## src/rtl/vga_pkg.sv

```systemverilog
// Shared constants, colour table and moving-square axis helper for the VGA
// pattern source.
package vga_pkg;

  localparam int unsigned H_ACTIVE = 800;
  localparam int unsigned V_ACTIVE = 600;

  localparam logic [1:0] PAT_BARS  = 2'd0;
  localparam logic [1:0] PAT_CHECK = 2'd1;
  localparam logic [1:0] PAT_GRAD  = 2'd2;
  localparam logic [1:0] PAT_BOX   = 2'd3;

  localparam logic [11:0] COL_WHITE   = 12'hFFF;
  localparam logic [11:0] COL_YELLOW  = 12'hFF0;
  localparam logic [11:0] COL_CYAN    = 12'h0FF;
  localparam logic [11:0] COL_GREEN   = 12'h0F0;
  localparam logic [11:0] COL_MAGENTA = 12'hF0F;
  localparam logic [11:0] COL_RED     = 12'hF00;
  localparam logic [11:0] COL_BLUE    = 12'h00F;
  localparam logic [11:0] COL_BLACK   = 12'h000;

  // Element 0 is the leftmost bar.
  localparam logic [7:0][11:0] BAR_COL = {COL_BLACK, COL_BLUE, COL_RED, COL_MAGENTA,
                                          COL_GREEN, COL_CYAN, COL_YELLOW, COL_WHITE};

  typedef struct packed {
    logic [9:0] pos;
    logic       fwd;
  } axis_t;

  // One frame of square motion on one axis; a bounce flips direction and holds.
  function automatic axis_t axis_step(axis_t a, int unsigned step, int unsigned limit);
    axis_t       r;
    logic [10:0] nxt;
    r   = a;
    nxt = {1'b0, a.pos} + 11'(step);
    if (a.fwd) begin
      if (nxt > 11'(limit)) r.fwd = 1'b0;
      else                  r.pos = nxt[9:0];
    end else begin
      if ({1'b0, a.pos} < 11'(step)) r.fwd = 1'b1;
      else                           r.pos = a.pos - 10'(step);
    end
    return r;
  endfunction

endpackage

```

## src/rtl/btn_sync.sv

```systemverilog
// Two-flop synchroniser for a raw button, followed by a one-cycle rising-edge pulse.
module btn_sync (
  input  logic clk,
  input  logic rst_n,
  input  logic din,
  output logic pulse
);

  logic meta_q, meta_d;
  logic sync_q, sync_d;
  logic prev_q, prev_d;

  always_comb begin
    meta_d = din;
    sync_d = meta_q;
    prev_d = sync_q;
  end

  always_ff @(posedge clk or negedge rst_n) begin
    if (!rst_n) begin
      meta_q <= 1'b0;
      sync_q <= 1'b0;
      prev_q <= 1'b0;
    end else begin
      meta_q <= meta_d;
      sync_q <= sync_d;
      prev_q <= prev_d;
    end
  end

  assign pulse = sync_q & ~prev_q;

endmodule

```

## src/rtl/vga_pattern_gen.sv

```systemverilog
// Test-pattern pixel source: two-stage pipeline from timing-generator x/y/syncs
// to RGB/DE/HS/VS, with button-selected patterns switching on frame boundaries.
module vga_pattern_gen #(
  parameter int unsigned H_ACTIVE         = vga_pkg::H_ACTIVE,
  parameter int unsigned V_ACTIVE         = vga_pkg::V_ACTIVE,
  parameter int unsigned BOX              = 64,
  parameter int unsigned STEP             = 2,
  parameter bit          SYNC_ACTIVE_HIGH = 1'b1
) (
  input  logic       clk,
  input  logic       reset_n,
  input  logic [9:0] x,
  input  logic [9:0] y,
  input  logic       in_frame,
  input  logic       hsync,
  input  logic       vsync,
  input  logic       pattern_next,
  output logic [3:0] red,
  output logic [3:0] green,
  output logic [3:0] blue,
  output logic       de,
  output logic       hs,
  output logic       vs,
  output logic [1:0] pattern
);
  import vga_pkg::*;

  localparam int unsigned BAR_W     = H_ACTIVE / 8;
  localparam logic        SYNC_IDLE = ~SYNC_ACTIVE_HIGH;

  logic [9:0]  x1_q, x1_d, y1_q, y1_d;
  logic        de1_q, de1_d, hs1_q, hs1_d, vs1_q, vs1_d;
  logic [11:0] rgb_q, rgb_d;
  logic        de2_q, de2_d, hs2_q, hs2_d, vs2_q, vs2_d;
  logic [1:0]  pattern_q, pattern_d;
  logic        pending_q, pending_d;
  logic [7:0]  frame_cnt_q, frame_cnt_d;
  axis_t       bx_q, bx_d, by_q, by_d;
  logic        btn_pulse, frame_evt;
  logic [2:0]  bar_idx;
  logic        chk, hit;

  btn_sync u_btn (
    .clk   (clk),
    .rst_n (reset_n),
    .din   (pattern_next),
    .pulse (btn_pulse)
  );

  // vs1_q doubles as the previous-cycle copy of raw vsync for edge detection.
  assign frame_evt = (vsync == SYNC_ACTIVE_HIGH) && (vs1_q != SYNC_ACTIVE_HIGH);

  always_comb begin
    pattern_d   = pattern_q;
    pending_d   = pending_q | btn_pulse;
    frame_cnt_d = frame_cnt_q;
    bx_d        = bx_q;
    by_d        = by_q;
    if (frame_evt) begin
      frame_cnt_d = frame_cnt_q + 8'd1;
      bx_d        = axis_step(bx_q, STEP, H_ACTIVE - BOX);
      by_d        = axis_step(by_q, STEP, V_ACTIVE - BOX);
      if (pending_q) begin
        pattern_d = pattern_q + 2'd1;
        pending_d = btn_pulse;
      end
    end
  end

  always_comb begin
    x1_d  = x;
    y1_d  = y;
    de1_d = in_frame;
    hs1_d = hsync;
    vs1_d = vsync;
    de2_d = de1_q;
    hs2_d = hs1_q;
    vs2_d = vs1_q;
  end

  always_comb begin
    bar_idx = 3'd0;
    for (int i = 1; i < 8; i++)
      if (32'(x1_q) >= 32'(i) * BAR_W) bar_idx = 3'(i);
    chk = x1_q[5] ^ y1_q[5];
    hit = ({1'b0, x1_q} >= {1'b0, bx_q.pos}) && ({1'b0, x1_q} < {1'b0, bx_q.pos} + 11'(BOX)) &&
          ({1'b0, y1_q} >= {1'b0, by_q.pos}) && ({1'b0, y1_q} < {1'b0, by_q.pos} + 11'(BOX));
  end

  always_comb begin
    rgb_d = COL_BLACK;
    if (de1_q) begin
      case (pattern_q)
        PAT_BARS:  rgb_d = BAR_COL[bar_idx];
        PAT_CHECK: rgb_d = chk ? COL_WHITE : COL_BLACK;
        PAT_GRAD:  rgb_d = {x1_q[7:4], y1_q[7:4], frame_cnt_q[7:4]};
        default:   rgb_d = hit ? COL_WHITE : COL_BLUE;
      endcase
    end
  end

  always_ff @(posedge clk or negedge reset_n) begin
    if (!reset_n) begin
      x1_q        <= '0;
      y1_q        <= '0;
      de1_q       <= 1'b0;
      hs1_q       <= SYNC_IDLE;
      vs1_q       <= SYNC_IDLE;
      rgb_q       <= '0;
      de2_q       <= 1'b0;
      hs2_q       <= SYNC_IDLE;
      vs2_q       <= SYNC_IDLE;
      pattern_q   <= PAT_BARS;
      pending_q   <= 1'b0;
      frame_cnt_q <= '0;
      bx_q        <= '{pos: 10'd0, fwd: 1'b1};
      by_q        <= '{pos: 10'd0, fwd: 1'b1};
    end else begin
      x1_q        <= x1_d;
      y1_q        <= y1_d;
      de1_q       <= de1_d;
      hs1_q       <= hs1_d;
      vs1_q       <= vs1_d;
      rgb_q       <= rgb_d;
      de2_q       <= de2_d;
      hs2_q       <= hs2_d;
      vs2_q       <= vs2_d;
      pattern_q   <= pattern_d;
      pending_q   <= pending_d;
      frame_cnt_q <= frame_cnt_d;
      bx_q        <= bx_d;
      by_q        <= by_d;
    end
  end

  assign red     = rgb_q[11:8];
  assign green   = rgb_q[7:4];
  assign blue    = rgb_q[3:0];
  assign de      = de2_q;
  assign hs      = hs2_q;
  assign vs      = vs2_q;
  assign pattern = pattern_q;

endmodule

```

## config.mk

```make
export PLATFORM = ihp-sg13g2
export DESIGN_NAME = vga_pattern_gen
export DESIGN_NICKNAME = d
export VERILOG_FILES = /design/src/rtl/vga_pkg.sv /design/src/rtl/btn_sync.sv /design/src/rtl/vga_pattern_gen.sv
export SDC_FILE = /design/constraint.sdc
export NUM_CORES = 1
export LEC_CHECK = 0
export ABC_CLOCK_PERIOD_IN_PS = 1780
export BUFFER_PORTS_ARGS = -buffer_cell sg13g2_buf_4
export CAP_MARGIN = 20
export CORE_MARGIN = 25
export CORE_UTILIZATION = 51
export CTS_BUF_LIST = sg13g2_buf_4
export CTS_CLUSTER_DIAMETER = 80
export DETAILED_ROUTE_END_ITERATION = 8
export GPL_TIMING_DRIVEN = 0
export PLACE_DENSITY = 0.82
export SYNTH_ARGS = -nofsm -noshare
export SYNTH_HDL_FRONTEND = slang
export SYNTH_HIERARCHICAL = 1
export SYNTH_SLANG_ARGS = --single-unit
export TNS_END_PERCENT = 50
```

## constraint.sdc

```tcl
create_clock -name clk -period 1.78 [get_ports clk]
set_clock_uncertainty 0.15 [all_clocks]
set_input_delay 0.356 -clock clk [delete_from_list [all_inputs] [get_ports clk]]
set_output_delay 0.356 -clock clk [all_outputs]
set_load 0.05 [all_outputs]
```

==> flow_metrics.py, run 1 <==
metrics = {
    "run_status": {
        "status": "finished with violations",
        "violations": "fanout limit",
    },
    "timing": {
        "finalCritPeriodShare_pct": 94.58,
        "slew_viol_final": 0,
        "setup_viol": 0,
        "worstMarginPinSlew_ns": 0.3316,
        "fin_ws_ns": 0.09644,
        "hold_violations": 0,
        "slew-limit-headroom_pct": 86.77,
        "drv_fanout": 1,
        "period_minus_slack_ns": 1.684,
        "whs_ns": 0.04628,
        "max_freq_ghz": 0.5940,
    },
    "pwr": {
        "power_density_nw_per_um2": 609.6,
        "p_leak_uw": 0.3282,
        "ir_drop_mv": 7.197,
    },
    "grt": {
        "grt.total_usage_pct": 6.540,
        "grt_max_degree": 17,
        "grt_pass1_wl_um": 19840,
        "gr-total-overflow": 0,
        "grt_pass1_vias": 3156,
        "antenna_found_initial": 0,
    },
    "floorplan": {
        "tap_cells": 0,
        "core_um2": 12420,
        "die_area_um2": 26850,
        "pin_count": 43,
        "chipHeight_um": 163.9,
        "rows": 29,
        "die_w_um": 163.9,
        "start_util_pct": 53.24,
    },
    "critical_path": {
        "cp_cell_sequence": "buf_1 -> buf_1 -> nand3_1 -> nor2_1 -> a21oi_1 -> nor2_1 -> nand4_1 -> nor4_2 -> buf_2 -> or2_1",
        "crit_type": "reg2reg",
        "startpoint_type": "flip-flop",
        "critPathBufInv": 3,
        "r2r_cells": 10,
        "cp_data_arrival_time_ns": 1.70,
        "r2r_start": "bx_q[7]$_DFFE_PN0P_",
        "crit_cells": 10,
        "cp_max_fo": 8,
        "crit_path_end": "rgb_q[7]$_DFF_PN0_",
        "critPathSlowestCell": "buf_1",
        "cp-startpoint": "bx_q[7]$_DFFE_PN0P_",
        "critPathCaptureType": "flip-flop",
        "cp_slowest_stage_delay_ns": 0.20,
        "ff2ff_setup_slack_ns": 0.1,
        "r2r_end": "rgb_q[7]$_DFF_PN0_",
        "critPathTopFamily": "simple AND/OR/NAND/NOR gates",
        "critPathRequiredTime_ns": 1.80,
    },
    "clock_network": {
        "clk_latency_ns": 0.29,
        "cts_tree": "built",
        "cts_max_path_buffers": 2,
        "clock-sinks": 70,
        "clk_pin_slew_ns": 0.04,
        "numCtsBuffers": 17,
        "htreeDepth": 4,
        "cts-root-buf": "buf_4",
    },
    "min_path": {
        "whs_path_depth": 0,
        "hold_path_class": "reg2reg",
    },
    "final_layout": {
        "fin_util_pct": 65.20,
        "insertedDiodeCount": 0,
        "instances_no_fill": 516,
        "area_growth_pct": 22.45,
        "drive_above_1_share_pct": 14.15,
        "nNetsFinal": 534,
    },
    "flow_run": {
        "cap_viol_max_count": 0,
    },
    "placed_design": {
        "dp_slack_ns": -0.1020,
        "dp_cells": 465,
        "place_congestion": 0.5076,
        "hpwlAfterDp_um": 9078,
        "port_buffers": 40,
    },
    "yosys": {
        "ys_ff_latch": 70,
        "seq_area_frac_synth_pct": 51.87,
        "synth_cell_types": 30,
        "synthCells": 398,
        "netlist_area_um2": 6612,
        "yosysWarnings": 4,
        "syn_avg_cell_area_um2": 16.61,
        "syn_nets": 424,
    },
    "drt": {
        "drt-initial-drc-count": 266,
        "wirelength_um": 12160,
        "antenna_left": 0,
        "remaining_drc_errors": 0,
        "via_per_inst": 6.151,
        "vias": 3174,
        "routedWlPerCell_um": 23.57,
        "dr.pass1.iters": 4,
    },
}
-- worst min path at each step --
stage                                       from                endpoint  slack, ns
after CTS                                   x[3]       x1_q[3]$_DFF_PN0_     0.0005
after global placement    u_btn/meta_q$_DFF_PN0_  u_btn/prev_d$_DFF_PN0_       0.03
after detailed placement         hs1_q$_DFF_PN0_            hs$_DFF_PN0_       0.04
after floorplan                  hs1_q$_DFF_PN0_            hs$_DFF_PN0_       0.03
final                     u_btn/meta_q$_DFF_PN0_  u_btn/prev_d$_DFF_PN0_       0.05
after global routing      u_btn/meta_q$_DFF_PN0_  u_btn/prev_d$_DFF_PN0_       0.05
-- final cells by class --
class                      instances  area, µm²
buffer                            16      136.1
clock buffer                      17      246.8
clock inverter                    10      54.43
fill                             591       4322
inverter                          19      103.4
multi-input combinational        293       2956
sequential                        70       3433
timing repair buffer              91       1167
-- power breakdown --
part	total [µW]	switching, µW	internal [µW]
combinational	1400	779	617
sequential	2800	206	2590
clock	740	376	364
total	4930	1360	3570
-- cell families after synthesis --
logic type             synth area share (%)
multiplexers                          1.098
AO/OA/AOI/OAI                         13.25
XOR/XNOR                              6.806
buffers and inverters                 3.623
AND/OR/NAND/NOR                       23.35
flip-flops                            51.87
-- registers in the layout, summed over array words and instances (netlist names), 2 cells and up --
register / cells
frame_cnt_q: 8
by_q: 10
y1_q: 9
x1_q: 9
bx_q: 10
rgb_q: 12
pattern: 2
-- metal layers --
| layer | GRT usage [%] | up-vias | routed length, µm |
|---|---|---|---|
| Metal5 | 0 | - | 25 |
| Metal3 | 9.603 | 120 | 5079 |
| Metal4 | 0.1193 | 6 | 502 |
| Metal1 | - | 1653 | - |
| Metal2 | 17.33 | 1395 | 6554 |
-- layout by cell type (no fill, tap or decap), drive strengths merged --
cell type	count
buf	102
nand3b	1
mux2	4
xnor2	22
dlygate4sd3	22
and4	6
or2	10
nor3	16
inv	29
a21o	6
nand3	9
a221oi	6
and3	4
nor2b	23
nand2	31
a21oi	29
dfrbpq	70
nand4	6
or3	5
o21ai	40
a22oi	8
and2	9
nand2b	20
xor2	9
nor2	22
nor4	7
-- stage by stage --
stage	total power (µW)	TNS, ns	area (µm²)
after floorplan	3717	0	6612
after global placement	4082	0	7192
after detailed placement	4162	-0.6294	7388
after CTS	4931	0	8002
after global routing	5186	-0.0009349	8096
final	4935	0	8096
-- cells in the mapped netlist --
master / instances / area, µm²
nand2b_1: 20 / 181.4
nor3_1: 16 / 145.2
and3_1: 3 / 38.10
inv_1: 19 / 103.4
buf_8: 1 / 23.59
nand4_1: 6 / 65.32
or3_1: 5 / 63.50
nor2b_1: 22 / 199.6
nor4_1: 6 / 65.32
nand3b_1: 1 / 12.70
a21o_1: 6 / 76.20
nor2_1: 22 / 159.7
nand2_1: 31 / 225.0
xor2_1: 9 / 130.6
a21oi_1: 29 / 263.1
and3_2: 1 / 12.70
a22oi_1: 8 / 86.79
xnor2_1: 22 / 319.3
buf_1: 13 / 94.35
mux2_1: 4 / 72.58
nor4_2: 1 / 21.77
dfrbpq_1: 70 / 3429
buf_2: 2 / 18.14
a221oi_1: 6 / 87.09
nor2b_2: 1 / 12.70
or2_1: 10 / 90.72
and2_1: 9 / 81.65
o21ai_1: 40 / 362.9
and4_1: 6 / 87.09
nand3_1: 9 / 81.65
-- timing repair --
action / 4_1_cts / 5_1_grt
setup buffers: 2 / 0
pin swaps: 1 / 4
hold buffers: 18 / 4
setup endpoints to repair: 8 / 15
hold endpoints to repair: 18 / 4
resized for setup: 1 / 9
-- worst reg2reg max path, stage delays in order, from the launching register on --
cell and delay (ns):
dfrbpq_1 0.18, buf_1 0.10, buf_1 0.20, nand3_1 0.14, nor2_1 0.14, a21oi_1 0.06
nor2_1 0.07, nand4_1 0.14, nor4_2 0.15, buf_2 0.14, or2_1 0.09
No activity file was read; power rests on OpenSTA's default activity.
==> run 2, diff against run 1 <==
HOLD_SLACK_MARGIN = 0.15   (was unset)
==> flow_metrics.py, run 2 (synthesis gave the netlist of run 1 again) <==
metrics = {
    "pwr": {
        "ir_drop_mv": 6.999,
        "power_density_nw_per_um2": 605.6,
        "p_leak_uw": 0.3207,
        "fin_total_pwr_uw": 5011,
    },
    "final_layout": {
        "mostFrequentLayoutCell": "dfrbpq_1",
        "largest_reg_flops": 12,
        "nNetsFinal": 545,
        "drive_above_1_share_pct": 13.85,
        "insertedDiodeCount": 0,
        "final_cell_area_um2": 8275,
        "top_regs": "rgb_q: 12 flops, bx_q: 10 flops, by_q: 10 flops",
        "fillCellCount": 579,
        "regMostFlops": "rgb_q",
        "area_growth_pct": 25.16,
        "layout_common_cells": "dfrbpq_1 (68), buf_4 (58), o21ai_1 (40), buf_1 (36), dlygate4sd3_1 (33)",
    },
    "placed_design": {
        "port_buffers": 40,
        "place_area_um2": 7388,
        "hpwlAfterDp_um": 9078,
        "place_congestion": 0.5076,
    },
    "drt": {
        "antenna_left": 0,
        "vias": 3208,
        "routedWlPerCell_um": 23.52,
        "metal4_length_um": 532,
        "wl_metal2_um": 6696,
        "drt-initial-drc-count": 268,
        "via_per_inst": 6.087,
        "wirelength_um": 12390,
        "wl_metal3_um": 5148,
        "remaining_drc_errors": 0,
        "dr.pass1.iters": 4,
    },
    "grt": {
        "grt_max_degree": 17,
        "gr-total-overflow": 0,
        "grt_use_metal4_pct": 0.1193,
        "grt.total_usage_pct": 6.667,
        "grt_pass1_vias": 3201,
        "grtUsagemetal3_pct": 9.695,
        "antenna_found_initial": 0,
        "grt_pass1_wl_um": 20210,
        "grt-busiest-layer": "Metal2",
        "grt.metal2_usage_pct": 17.79,
    },
    "timing": {
        "slew_viol_final": 0,
        "drv_fanout": 1,
        "finalCritPeriodShare_pct": 94.18,
        "max_freq_ghz": 0.5965,
        "setup_viol": 0,
        "slew-limit-headroom_pct": 86.38,
        "period_minus_slack_ns": 1.676,
        "worstMarginPinSlew_ns": 0.3416,
        "fin_tns_setup_ns": 0,
        "hold_violations": 0,
    },
    "run_status": {
        "status": "finished with violations",
        "violations": "fanout limit",
    },
    "critical_path": {
        "critPathSlowestCell": "buf_1",
        "crit_cells": 10,
        "crit_type": "reg2reg",
        "critPathRequiredTime_ns": 1.80,
        "ff2ff_setup_slack_ns": 0.10,
        "critPathBufInv": 3,
        "cp_data_arrival_time_ns": 1.70,
        "r2r_cells": 10,
        "critPathCaptureType": "flip-flop",
        "cp_cell_sequence": "buf_1 -> buf_1 -> nand3_1 -> nor2_1 -> a21oi_1 -> nor2_1 -> nand4_1 -> nor4_2 -> buf_2 -> or2_1",
        "startpoint_type": "flip-flop",
        "cp_max_fo": 8,
        "critPathTopFamily": "simple AND/OR/NAND/NOR gates",
        "cp_slowest_stage_delay_ns": 0.20,
    },
    "min_path": {
        "whs_path_depth": 1,
        "hold_path_class": "reg2reg",
    },
    "clock_network": {
        "htreeDepth": 4,
        "numCtsBuffers": 17,
        "clk_latency_ns": 0.29,
        "cts-root-buf": "buf_4",
        "clock-sinks": 70,
        "cts_tree": "built",
        "cts_max_path_buffers": 2,
        "clk_pin_slew_ns": 0.04,
    },
    "floorplan": {
        "die_w_um": 163.9,
        "die_area_um2": 26850,
        "tap_cells": 0,
        "chipHeight_um": 163.9,
        "rows": 29,
        "core_um2": 12420,
        "start_util_pct": 53.24,
        "pin_count": 43,
    },
    "flow_run": {
        "cap_viol_max_count": 0,
    },
}
## run 2: cell type report
| class | instances | area, µm² | share of cell area [%] |
|---|---|---|---|
| timing repair buffer | 102 | 1346 | 16.27 |
| inverter | 19 | 103.4 | 1.250 |
| buffer | 16 | 136.1 | 1.644 |
| multi-input combinational | 293 | 2956 | 35.72 |
| sequential | 70 | 3433 | 41.48 |
| clock inverter | 10 | 54.43 | 0.6578 |
| clock buffer | 17 | 246.8 | 2.982 |
## run 2: repair_timing
| action | in CTS | in global routing |
|---|---|---|
| hold buffers | 33 | 0 |
| setup buffers | 2 | 0 |
| gates resized for setup | 1 | 9 |
| pin swaps | 1 | 4 |
| endpoints found under the setup margin | 8 | 15 |
| endpoints found under the hold margin | 33 | 0 |
## run 2: stage by stage
step / setup WS, ns / utilization (%) / instances / hold slack [ns]
4_1_cts: 0.03490 / 66.41 / 527 / 0.1629
3_5_place_dp: -0.1020 / 59.50 / 465 / 0.03564
2_1_floorplan: 0.1785 / - / 398 / 0.03358
6_report: 0.1035 / 66.64 / 527 / 0.1619
5_1_grt: -0.0009349 / 66.64 / 527 / 0.1788
3_3_place_gp: 0.009601 / 57.92 / 438 / 0.03380
## run 2: worst register-to-register path: cells and delay by family, from the launching register on
| kind | cells | stage delay [ns] |
|---|---|---|
| and+or+nand+nor | 6 | 0.73 |
| buffers and inverters | 3 | 0.44 |
| AOI/OAI and AO/OA | 1 | 0.06 |
| DFF | 1 | 0.18 |
## run 2: worst paths after layout
check                                                 from                         end
max in group asynchronous                          reset_n           y1_q[1]$_DFF_PN0_
min in group asynchronous                          reset_n           x1_q[6]$_DFF_PN0_
worst min register to register  frame_cnt_q[6]$_DFFE_PN0P_  frame_cnt_q[6]$_DFFE_PN0P_
worst max register to register         bx_q[7]$_DFFE_PN0P_          rgb_q[7]$_DFF_PN0_
worst max-delay path                   bx_q[7]$_DFFE_PN0P_          rgb_q[7]$_DFF_PN0_
worst min-delay path            frame_cnt_q[6]$_DFFE_PN0P_  frame_cnt_q[6]$_DFFE_PN0P_
## run 2: where the power goes
group,internal [µW],switching [µW]
clock,364,376
sequential,2590,199
combinational,681,798
## run 2: metal layers
layer	up-vias	share of wire (%)
Metal1	1675	-
Metal2	1404	54
Metal3	126	42
Metal4	3	4.3
Metal5	-	0.12
